`config.mk`:
```
export PLATFORM = ihp-sg13g2
export DESIGN_NAME = comparator_pipe
export DESIGN_NICKNAME = d
export VERILOG_FILES = /design/src/rtl/comparator_pipe.sv
export SDC_FILE = /design/constraint.sdc
export NUM_CORES = 1
export LEC_CHECK = 0
export ABC_AREA = 1
export BUFFER_PORTS_ARGS = -buffer_cell sg13g2_buf_2
export CORE_ASPECT_RATIO = 0.9
export CORE_MARGIN = 20
export CORE_UTILIZATION = 59
export CTS_BUF_LIST = sg13g2_buf_2
export CTS_CLUSTER_SIZE = 8
export DETAILED_ROUTE_END_ITERATION = 12
export PLACE_DENSITY = 0.84
export SYNTH_ARGS = -nofsm -noshare
export SYNTH_HDL_FRONTEND = slang
export SYNTH_SLANG_ARGS = --single-unit
```
`constraint.sdc`:
```
create_clock -name clk -period 0.9 [get_ports clk]
set_input_delay 0.135 -clock clk [delete_from_list [all_inputs] [get_ports clk]]
set_output_delay 0.135 -clock clk [all_outputs]
set_load 0.01 [all_outputs]
```
`src/rtl/comparator_pipe.sv`:
```
// comparator_pipe: pipelined WIDTH-bit magnitude comparator, SEG bits per stage
// resolved MSB first, valid/ready on both sides with a single global advance.
// Optional feature: define COMPARATOR_PIPE_MINMAX_EN to add out_min/out_max,
// which needs the original operands carried to the last stage.

// Per-stage segment resolver: folds one SEG-bit slice into the carried verdict.
module comparator_pipe_seg #(
  parameter int SEG = 8
) (
  input  logic [SEG-1:0] seg_a,
  input  logic [SEG-1:0] seg_b,
  input  logic           dec,
  input  logic           gt,
  input  logic           lt,
  output logic           dec_n,
  output logic           gt_n,
  output logic           lt_n
);
  // First differing segment decides; later segments cannot override it.
  always_comb begin
    dec_n = dec;
    gt_n  = gt;
    lt_n  = lt;
    if (!dec) begin
      if (seg_a > seg_b) begin
        dec_n = 1'b1;
        gt_n  = 1'b1;
      end else if (seg_a < seg_b) begin
        dec_n = 1'b1;
        lt_n  = 1'b1;
      end
    end
  end
endmodule

module comparator_pipe #(
  parameter int WIDTH = 32,
  parameter int SEG   = 8,
  parameter int TAG_W = 4
) (
  input  logic             clk,
  input  logic             rst,
  input  logic             in_valid,
  output logic             in_ready,
  input  logic [WIDTH-1:0] in_a,
  input  logic [WIDTH-1:0] in_b,
  input  logic             in_signed,
  input  logic [TAG_W-1:0] in_tag,
  output logic             out_valid,
  input  logic             out_ready,
  output logic             out_eq,
  output logic             out_gt,
  output logic             out_lt,
  output logic [TAG_W-1:0] out_tag
`ifdef COMPARATOR_PIPE_MINMAX_EN
  ,
  output logic [WIDTH-1:0] out_min,
  output logic [WIDTH-1:0] out_max
`endif
);
  localparam int STAGES = WIDTH / SEG;

  logic             adv;
  logic [WIDTH-1:0] cap_a, cap_b;

  // Index 0 is the input side; index k+1 is the register of stage k.
  logic [STAGES:0]            vld_pipe, dec_pipe, gt_pipe, lt_pipe;
  logic [STAGES:0][TAG_W-1:0] tag_pipe;

  assign adv       = !out_valid || out_ready;
  assign in_ready  = adv;

  // Flipping the sign bit maps two's-complement order onto unsigned order.
  assign cap_a = in_a ^ (WIDTH'(in_signed) << (WIDTH - 1));
  assign cap_b = in_b ^ (WIDTH'(in_signed) << (WIDTH - 1));

  assign vld_pipe[0] = in_valid;
  assign dec_pipe[0] = 1'b0;
  assign gt_pipe[0]  = 1'b0;
  assign lt_pipe[0]  = 1'b0;
  assign tag_pipe[0] = in_tag;

`ifdef COMPARATOR_PIPE_MINMAX_EN
  logic [STAGES:0][WIDTH-1:0] ora_pipe, orb_pipe;
  assign ora_pipe[0] = in_a;
  assign orb_pipe[0] = in_b;
`endif

  for (genvar k = 0; k < STAGES; k++) begin : g_stg
    // Operand bits still unresolved on entry to this stage.
    localparam int SW = WIDTH - k * SEG;

    logic [SW-1:0]    src_a, src_b;
    logic             dec_n, gt_n, lt_n;
    logic             vld_r, dec_r, gt_r, lt_r;
    logic [TAG_W-1:0] tag_r;

    if (k == 0) begin : g_first
      assign src_a = cap_a;
      assign src_b = cap_b;
    end else begin : g_next
      assign src_a = g_stg[k-1].g_carry.a_r;
      assign src_b = g_stg[k-1].g_carry.b_r;
    end

    comparator_pipe_seg #(.SEG(SEG)) u_seg (
      .seg_a (src_a[SW-1 -: SEG]),
      .seg_b (src_b[SW-1 -: SEG]),
      .dec   (dec_pipe[k]),
      .gt    (gt_pipe[k]),
      .lt    (lt_pipe[k]),
      .dec_n (dec_n),
      .gt_n  (gt_n),
      .lt_n  (lt_n)
    );

    // Control state of this stage: shifts on adv, bubbles travel as vld=0.
    always_ff @(posedge clk) begin
      if (rst) begin
        vld_r <= 1'b0;
        dec_r <= 1'b0;
        gt_r  <= 1'b0;
        lt_r  <= 1'b0;
        tag_r <= '0;
      end else if (adv) begin
        vld_r <= vld_pipe[k];
        dec_r <= dec_n;
        gt_r  <= gt_n;
        lt_r  <= lt_n;
        tag_r <= tag_pipe[k];
      end
    end

    assign vld_pipe[k+1] = vld_r;
    assign dec_pipe[k+1] = dec_r;
    assign gt_pipe[k+1]  = gt_r;
    assign lt_pipe[k+1]  = lt_r;
    assign tag_pipe[k+1] = tag_r;

    // Only the not-yet-examined low bits travel on; the last stage keeps none.
    if (k < STAGES - 1) begin : g_carry
      logic [SW-SEG-1:0] a_r, b_r;
      // Remaining operand bits; pure data, qualified by vld downstream.
      always_ff @(posedge clk) begin
        if (adv) begin
          a_r <= src_a[SW-SEG-1:0];
          b_r <= src_b[SW-SEG-1:0];
        end
      end
    end

`ifdef COMPARATOR_PIPE_MINMAX_EN
    logic [WIDTH-1:0] ora_r, orb_r;
    // Original operands ride along so min/max come out un-inverted.
    always_ff @(posedge clk) begin
      if (rst) begin
        ora_r <= '0;
        orb_r <= '0;
      end else if (adv) begin
        ora_r <= ora_pipe[k];
        orb_r <= orb_pipe[k];
      end
    end
    assign ora_pipe[k+1] = ora_r;
    assign orb_pipe[k+1] = orb_r;
`endif
  end

  assign out_valid = vld_pipe[STAGES];
  // Gate with valid so idle/reset shows all flags low; undecided means equal.
  assign out_eq    = out_valid && !dec_pipe[STAGES];
  assign out_gt    = out_valid && gt_pipe[STAGES];
  assign out_lt    = out_valid && lt_pipe[STAGES];
  assign out_tag   = tag_pipe[STAGES];

`ifdef COMPARATOR_PIPE_MINMAX_EN
  // Equal operands report A on both sides.
  assign out_min = gt_pipe[STAGES] ? orb_pipe[STAGES] : ora_pipe[STAGES];
  assign out_max = lt_pipe[STAGES] ? orb_pipe[STAGES] : ora_pipe[STAGES];
`endif
endmodule
```
==> results of run 1 <==
==> worst min-delay path by stage <==
stage,cells past startpoint,endpoint
CTS,7,g_stg[0].lt_r
finish,7,g_stg[0].lt_r
global route,7,g_stg[0].lt_r
floorplan,2,g_stg[0].g_carry.a_r[16]
global placement,2,g_stg[0].g_carry.b_r[21]
detailed placement,2,g_stg[0].tag_r[1]
==> per-stage QoR <==
| step | setup TNS [ns] | utilization, % | std cells | hold slack [ns] | power, uW |
|---|---|---|---|---|---|
| floorplan | 0 | - | 731 | 0.249 | 8800 |
| global placement | -0.00646 | 71.5 | 833 | 0.281 | 9050 |
| detailed placement | -1.23 | 71.5 | 833 | 0.284 | 9120 |
| CTS | -12.78 | 80.8 | 944 | 0.155 | 11700 |
| global route | -18.40 | 81.3 | 946 | 0.145 | 12100 |
| finish | -11.76 | 81.3 | 946 | 0.155 | 11700 |
==> per-layer routing <==
metal / track usage (%) / wire [microns] / part of all wire [%]
Metal5: 0 / 0 / 0
Metal4: 0.132 / 578 / 2.9
Metal3: 11.3 / 7120 / 36
Metal2: 24.9 / 12100 / 61
==> state kept, by name, indices dropped and copies added (netlist names) <==
| register | flops |
|---|---|
| g_stg.g_carry.a_r | 48 |
| out_valid | 1 |
| g_stg.tag_r | 12 |
| g_stg.vld_r | 3 |
| g_stg.g_carry.b_r | 48 |
| g_stg.gt_r | 4 |
| out_tag | 4 |
| g_stg.dec_r | 4 |
| g_stg.lt_r | 4 |
==> cell usage in the layout, fill, tap and decap left out, types with 5 or more instances in the layout <==
cell,netlist,routed
nand2b_1,5,5
inv_1,61,60
tiehi,1,128
buf_2,11,134
mux2_1,50,50
nand2_2,17,18
nand2_1,77,76
nand3_1,7,7
inv_2,10,10
and2_1,6,6
o21ai_1,46,46
nor2b_1,5,5
dfrbpq_1,128,124
a21oi_2,5,7
buf_8,8,32
a21oi_1,74,72
buf_1,0,19
nor2_2,10,14
dlygate4sd3_1,0,54
nor2_1,64,60
xor2_1,6,6
==> synthesized netlist by cell type <==
master and number:
dfrbpq_1 128, nand2_1 77, a21oi_1 74, nor2_1 64
inv_1 61, mux2_1 50, o21ai_1 46, nand2_2 17
buf_2 11, inv_2 10, nor2_2 10, buf_8 8
buf_4 7, nand3_1 7, and2_1 6, xor2_1 6
a21oi_2 5, nand2b_1 5, nor2b_1 5, xnor2_1 4
nand4_1 1, nor2b_2 1, tiehi 1
==> worst min-delay path: stages <==
cell,delay [ns]
buf_2,0.07
nand2_2,0.05
and2_1,0.08
nand2_1,0.05
nand2_2,0.06
nand2_1,0.04
a21oi_1,0.06
==> area by class of cell <==
type | instances | area [sq um]
repair buffers | 192 | 2610
fillers | 677 | 3320
clock buffers | 49 | 445
tie cells | 128 | 929
multi-input cells | 378 | 3790
flip-flops and latches | 128 | 6280
inverters | 71 | 417
==> power by group through the flow <==
stage,sequential (uW),combinational [uW],clock (uW)
finish,8120,1140,2490
global route,8140,1250,2740
CTS,8120,1100,2460
detailed placement,8210,911,0
global placement,8190,861,0
floorplan,8160,642,0
==> cell families (layout without fill, tap and decap cells) <==
| logic type | after synthesis | count (layout) | synth area share, % |
|---|---|---|---|
| buffers and inverters | 97 | 312 | 7.33 |
| AND/OR/NAND/NOR | 193 | 193 | 14.3 |
| XOR/XNOR | 10 | 10 | 1.34 |
| flip-flops | 128 | 128 | 57.9 |
| multiplexers | 50 | 50 | 8.37 |
| AO/OA/AOI/OAI | 125 | 125 | 10.7 |
| other | 1 | 128 | 0.0670 |
==> repair_timing <==
| item | in CTS | in global routing |
|---|---|---|
| hold buffers | 54 | 0 |
| pin swaps | 3 | 7 |
| setup endpoints to repair | 94 | 136 |
| setup buffers | 8 | 4 |
| gates resized for setup | 41 | 18 |
| endpoints found under the hold margin | 58 | 0 |
==> metrics, run 1 <==
RSZ-0062 raised after global routing=true; Worst-Skew Late Latency=0.42 ns; vias in the first global route=4878; drt pass-1 iters=4; maximum root-to-sink buffer count=3; IO Pins=82; via count=4708; most used cell along the critical path=buf_8; pins over their fanout limit=1; synth unique cells=23; GRT Total Usage=8.63%; Warnings, synthesis=1; GPL Wtd Cong=0.503; clock share of power=21.2%; routed vias/inst=4.98; critical path class=flop to output port; DIE HEIGHT=169 microns; Layout area overhead=33.5%; initial antenna violation count=0; Critical Path Stages=6; Largest stage delay, worst path=0.20 ns; Int Power=9620 uW; worst-case reg-to-reg path depth=12; Buf/Inv on CP=5; full die area=0.0308 sq mm; row cnt=33; failing checks=fanout limit, setup timing; Net Sw Power=2120 uW; Worst Tran Pin Value=0.175 ns; Worst slew margin=93.0%; slowest stage cell, crit path=dfrbpq_2; post-route cell area=0.0145 sq mm; worst reg2reg path endpoint=g_stg[0].gt_r; critical path peak fanout=2; sequential element share of the synthesized area=57.9%; Tap Count=0; FMAX=892 MHz; root cell of the clock tree=buf_2; Worst EP arrival=0.99 ns; # Max-Cap Violations=0; PortBufs=81; worst hold path type=input port to flop; placed cell areas=0.0127 sq mm; grt total ovfl=0; layout net count=1021; CTS H-tree lvls=5; DR iter-0 viols=235; cell count after synthesis=604; PwrDens=811 mW/mm^2; startpoint types=flop; crit share post-route=125%; Post-DP HPWL=14000 microns; first-pass GRT wire length=31000 microns; final slew viol count=0; top cells by area, synth=dfrbpq_1 (58%), mux2_1 (8.4%), a21oi_1 (6.2%); hold_sp=in_a[30]; crit end category=output port; Crit path max-delay family=buffers and inverters; final setup margin=-0.221 ns; CTS tree=done; DR WL/cell=20.9 microns; drt total wl=19800 microns; clock sinks=128; RR Startpoint=out_valid; Fin Clk Skew=0.0236 ns; Initial Util=60.9%; setup violators final=130; core area=0.0178 sq mm; Final Hold Fails=0; # diodes=0; worst path required time=0.76 ns; fin crit period=1.12 ns; combinational power share=9.7%; status=complete, but fails checks; CP Capture Point=in_ready; r2r setup slk=-0.22 ns; share of layout cells above drive strength 1=23.6%; post-place setup slack=-0.0607 ns; clock transition at the registers of the reported paths=0.05 ns; Post-Syn Area=0.0108 sq mm; Syn Area/Cell=17.9 sq um; Die W=183 microns; sequential power share=69.1%; Routed Antenna Nets=0; switching share of total power=18.1%; post-synthesis register bit count=128; Yosys top cell by area=dfrbpq_1; static leakage=0.325 uW; drt drc=0; peak supply drop=12000 uV; largest net degree at the start of global routing=17; CTS Buf Count=49; CP cell instances=inv_2, nor2_2, buf_8, inv_8, buf_8, buf_8; Synth top area share=57.9%; CP Launch Point=out_valid
Power figures use the tool's default switching activity.
==> run 2, diff against run 1 <==
BUFFER_PORTS_ARGS = -buffer_cell sg13g2_buf_1   (was -buffer_cell sg13g2_buf_2)
HOLD_SLACK_MARGIN = 0.02   (was unset)
==> metrics, run 2 (synthesized netlist as in run 1, its figures left out) <==
Final Hold Fails=0; CTS Buf Count=49; layout net count=1047; wl on Metal2=13300 microns; critical path class=flop to flop; DIE HEIGHT=169 microns; DR iter-0 viols=397; Post-DP HPWL=13600 microns; largest net degree at the start of global routing=17; PwrDens=779 mW/mm^2; Routed Antenna Nets=0; Metal4 WL=1690 microns; via count=5104; vias in the first global route=5213; drt total wl=22500 microns; post-route core utilization=85.6%; drt pass-1 iters=4; Fin Clk Skew=0.0216 ns; clock sinks=128; core area=0.0178 sq mm; crit end category=flop; most used cell along the critical path=buf_8; initial antenna violation count=0; FILL cells=550; CTS tree=done; Tap Count=0; RSZ-0062 raised after global routing=true; clock share of power=20.9%; Setup TNS=-16.23 ns; GPL Wtd Cong=0.507; DR WL/cell=23.2 microns; pins over their fanout limit=1; post-route cell area=0.0152 sq mm; Largest stage delay, worst path=0.20 ns; Max Used Layer=Metal4; final slew viol count=0; commonest non-fill, non-tap cell in the layout=tiehi; combinational power share=10.5%; row cnt=33; PortBufs=81; grt total ovfl=0; most frequent cells in the layout=tiehi (128), dfrbpq_1 (119), buf_1 (105), nand2_1 (65); Crit path max-delay family=buffers and inverters; slowest stage cell, crit path=dfrbpq_1; full die area=0.0308 sq mm; # diodes=0; GRT Total Usage=9.35%; final cell count without fillers=972; # Max-Cap Violations=0; static leakage=0.311 uW; CTS H-tree lvls=5; Initial Util=60.9%; FMAX=876 MHz; DP Cell Count=843; worst path required time=1.18 ns; Int Power=9670 uW; critical path peak fanout=8; Worst slew margin=92.3%; clock transition at the registers of the reported paths=0.06 ns; Worst EP arrival=1.42 ns; switching share of total power=18.5%; Net Sw Power=2190 uW; status=complete, but fails checks; failing checks=fanout limit, setup timing; CP cell instances=inv_2, nor2_2, buf_8, buf_1, buf_8, buf_16, buf_16, buf_1, buf_8, nor2_1, a21oi_1; placed cell areas=0.0126 sq mm; routed vias/inst=5.25; startpoint types=flop; Pwr Total=11900 uW; final setup margin=-0.242 ns; maximum root-to-sink buffer count=3; Metal3 WL post-DR=7570 microns; crit share post-route=127%; setup violators final=131; Buf/Inv on CP=8; Worst Tran Pin Value=0.193 ns; sequential power share=68.7%; share of layout cells above drive strength 1=20.8%; IO Pins=82; top flop regs=g_stg.g_carry.a_r (48), g_stg.g_carry.b_r (48), g_stg.tag_r (12); peak supply drop=7830 uV; worst hold path type=input port to flop; fin crit period=1.14 ns; first-pass GRT wire length=33500 microns; Worst-Skew Late Latency=0.42 ns; Die W=183 microns; Layout area overhead=40.4%; drt drc=0; root cell of the clock tree=buf_2
==> run 2: per-layer routing <==
metal | vias to the layer above | track usage [%]
Metal1 | 2649 | -
Metal2 | 2259 | 26.7
Metal3 | 196 | 11.7
Metal4 | 0 | 0.924
Metal5 | - | 0
==> run 2: through the flow <==
| stage | hold WS, ns | setup slack, ns |
|---|---|---|
| floorplan | 0.249 | 0.0395 |
| global placement | 0.278 | -0.00154 |
| detailed placement | 0.284 | -0.161 |
| CTS | 0.141 | -0.217 |
| global route | 0.126 | -0.335 |
| finish | 0.158 | -0.242 |
==> run 2: what timing repair did <==
| action | in CTS | in global routing |
|---|---|---|
| setup endpoints to repair | 64 | 137 |
| gates resized for setup | 105 | 43 |
| hold endpoints to repair | 57 | 0 |
| hold buffers | 54 | 0 |
| pin swaps | 13 | 14 |
| setup buffers | 14 | 18 |
==> run 2: final timing paths <==
| check | from | endpoint | slack [ns] | cells after the start |
|---|---|---|---|---|
| worst max-delay path | out_valid | g_stg[0].g_carry.b_r[22] | -0.24 | 11 |
| worst min-delay path | in_b[27] | g_stg[0].lt_r | 0.16 | 7 |
| worst max register to register | out_valid | g_stg[0].g_carry.b_r[22] | -0.24 | 11 |
| worst min register to register | g_stg[0].g_carry.b_r[1] | g_stg[1].g_carry.b_r[1] | 0.30 | 2 |
==> run 2: cell type report <==
class / count / area (sq um) / share of cell area (%)
sequential: 128 / 6290 / 41.3
multi-input combinational: 378 / 3910 / 25.7
tie: 128 / 929 / 6.11
timing repair buffer: 218 / 3220 / 21.1
inverter: 71 / 426 / 2.80
clock buffer: 49 / 445 / 2.92
==> run 2: power by group through the flow <==
stage	Combinational, uW	Sequential, uW	Clock, uW
after global routing	1360	8150	2760
after CTS	1120	8120	2440
after detailed placement	871	8200	0
after global placement	825	8190	0
after floorplan	642	8160	0
final	1240	8140	2480
==> run 2: worst register-to-register path, stage by stage, from the launching register on <==
cell and delay, ns:
dfrbpq_1 0.20, inv_2 0.04, nor2_2 0.08, buf_8 0.10
buf_1 0.09, buf_8 0.08, buf_16 0.08, buf_16 0.08
buf_1 0.08, buf_8 0.08, nor2_1 0.04, a21oi_1 0.06
==> run 3, diff against run 2 <==
CELL_PAD_IN_SITES_DETAIL_PLACEMENT = 1   (was unset)
CELL_PAD_IN_SITES_GLOBAL_PLACEMENT = 2   (was unset)
CORE_UTILIZATION = 40   (was 59)
PLACE_DENSITY = unset   (was 0.84)
PLACE_DENSITY_LB_ADDON = 0.1   (was unset)
SKIP_LAST_GASP = 1   (was unset)
==> metrics, run 3 (synthesized netlist as in run 1, its figures left out) <==
GPL Wtd Cong=0.517; status=complete, but fails checks; failing checks=fanout limit, setup timing; Worst EP arrival=1.38 ns; drt total wl=19700 microns; post-route core utilization=55.9%; crit end category=flop; worst hold path type=input port to flop; worst-case reg-to-reg path depth=11; share of layout cells above drive strength 1=16.8%; clock sinks=128; critical path peak fanout=6; Post-DP HPWL=14800 microns; peak supply drop=16000 uV; first-pass GRT wire length=31700 microns; post-route cell area=0.0146 sq mm; CP Launch Point=out_valid; grt total ovfl=0; DIE HEIGHT=196 microns; maximum root-to-sink buffer count=3; commonest non-fill, non-tap cell in the layout=tiehi; worst path required time=1.18 ns; vias in the first global route=5140; CP Capture Point=g_stg[3].lt_r; worst reg2reg path endpoint=g_stg[3].lt_r; final setup margin=-0.195 ns; core area=0.0262 sq mm; row cnt=40; most frequent cells in the layout=tiehi (128), dfrbpq_1 (119), buf_1 (101), nand2_1 (74), a21oi_1 (72); startpoint types=flop; Worst Tran Pin Value=0.184 ns; DP Cell Count=838; static leakage=0.736 uW; drt drc=0; placed cell areas=0.0127 sq mm; PortBufs=81; Routed Antenna Nets=0; final slew viol count=0; routed vias/inst=4.76; largest net degree at the start of global routing=17; # diodes=0; DR iter-0 viols=120; Tap Count=0; Worst slew margin=92.6%; clock transition at the registers of the reported paths=0.05 ns; Layout area overhead=35.0%; layout net count=1033; FMAX=913 MHz; CTS H-tree lvls=5; PwrDens=799 mW/mm^2; Fin Clk Skew=0.00990 ns; crit share post-route=122%; RSZ-0062 raised after global routing=true; # Max-Cap Violations=0; pins over their fanout limit=1; Die W=213 microns; Setup TNS=-10.29 ns; Final Hold Fails=0; GRT Total Usage=6.42%; critical path class=flop to flop; setup violators final=112; IO Pins=82; CTS Buf Count=49; top flop regs=g_stg.g_carry.a_r (48), g_stg.g_carry.b_r (48), g_stg.tag_r (12); Initial Util=41.4%; DR WL/cell=20.5 microns; root cell of the clock tree=buf_2; r2r setup slk=-0.20 ns; fin crit period=1.10 ns; via count=4560; RR Startpoint=out_valid; initial antenna violation count=0; full die area=0.0419 sq mm; Worst-Skew Late Latency=0.42 ns; drt pass-1 iters=4; final cell count without fillers=958; CTS tree=done
## run 3: power by group
group          switching, uW  internal, uW
clock network           1400          1070
registers                138          7980
logic                    533           580
## run 3: cell type report
type | count | area [sq um]
clock buffer | 49 | 445
fill | 1726 | 11600
inverter | 71 | 415
multi-input combinational | 378 | 3810
sequential | 128 | 6290
tie | 128 | 929
timing repair buffer | 204 | 2750
## run 3: worst min-delay path by stage
stage / to / slack, ns / from / depth (start not counted)
5_1_grt: g_stg[0].lt_r / 0.13 / in_b[30] / 8
4_1_cts: g_stg[0].gt_r / 0.12 / in_a[30] / 8
2_1_floorplan: g_stg[0].g_carry.a_r[16] / 0.25 / in_a[16] / 2
6_report: g_stg[0].gt_r / 0.15 / in_a[30] / 8
3_3_place_gp: g_stg[1].tag_r[0] / 0.28 / g_stg[0].tag_r[0] / 2
3_5_place_dp: g_stg[0].g_carry.b_r[23] / 0.29 / g_stg[0].g_carry.b_r[23] / 2
## run 3: worst max-delay path, cell delays in order (launching register included)
cell and delay [ns]:
dfrbpq_2 0.19, inv_2 0.04, nor2_2 0.04, buf_8 0.08, buf_1 0.08, buf_8 0.08, buf_16 0.08, buf_8 0.08
buf_2 0.08, nor2_2 0.06, nand3_1 0.08, a21oi_1 0.08
## run 3: routing by layer
| metal | global-route usage [%] | wire (microns) |
|---|---|---|
| Metal2 | 16.9 | 11800 |
| Metal5 | 0 | 0 |
| Metal3 | 9.53 | 7770 |
| Metal4 | 0 | 54 |
## run 3: repair_timing
action / 4_1_cts / 5_1_grt
setup endpoints to repair: 31 / 133
pin swaps: 4 / 14
endpoints found under the hold margin: 54 / 0
gates resized for setup: 36 / 34
setup buffers: 12 / 8
hold buffers: 54 / 0
## run 3: metrics by stage
stage                     hold WS [ns]  total power, uW  setup slack (ns)
after floorplan                  0.249             8800            0.0395
after global placement           0.277             9060          -0.00966
after detailed placement         0.287             9110           -0.0504
after CTS                        0.124            11700            -0.234
after global routing             0.130            12200            -0.297
final                            0.146            11700            -0.195
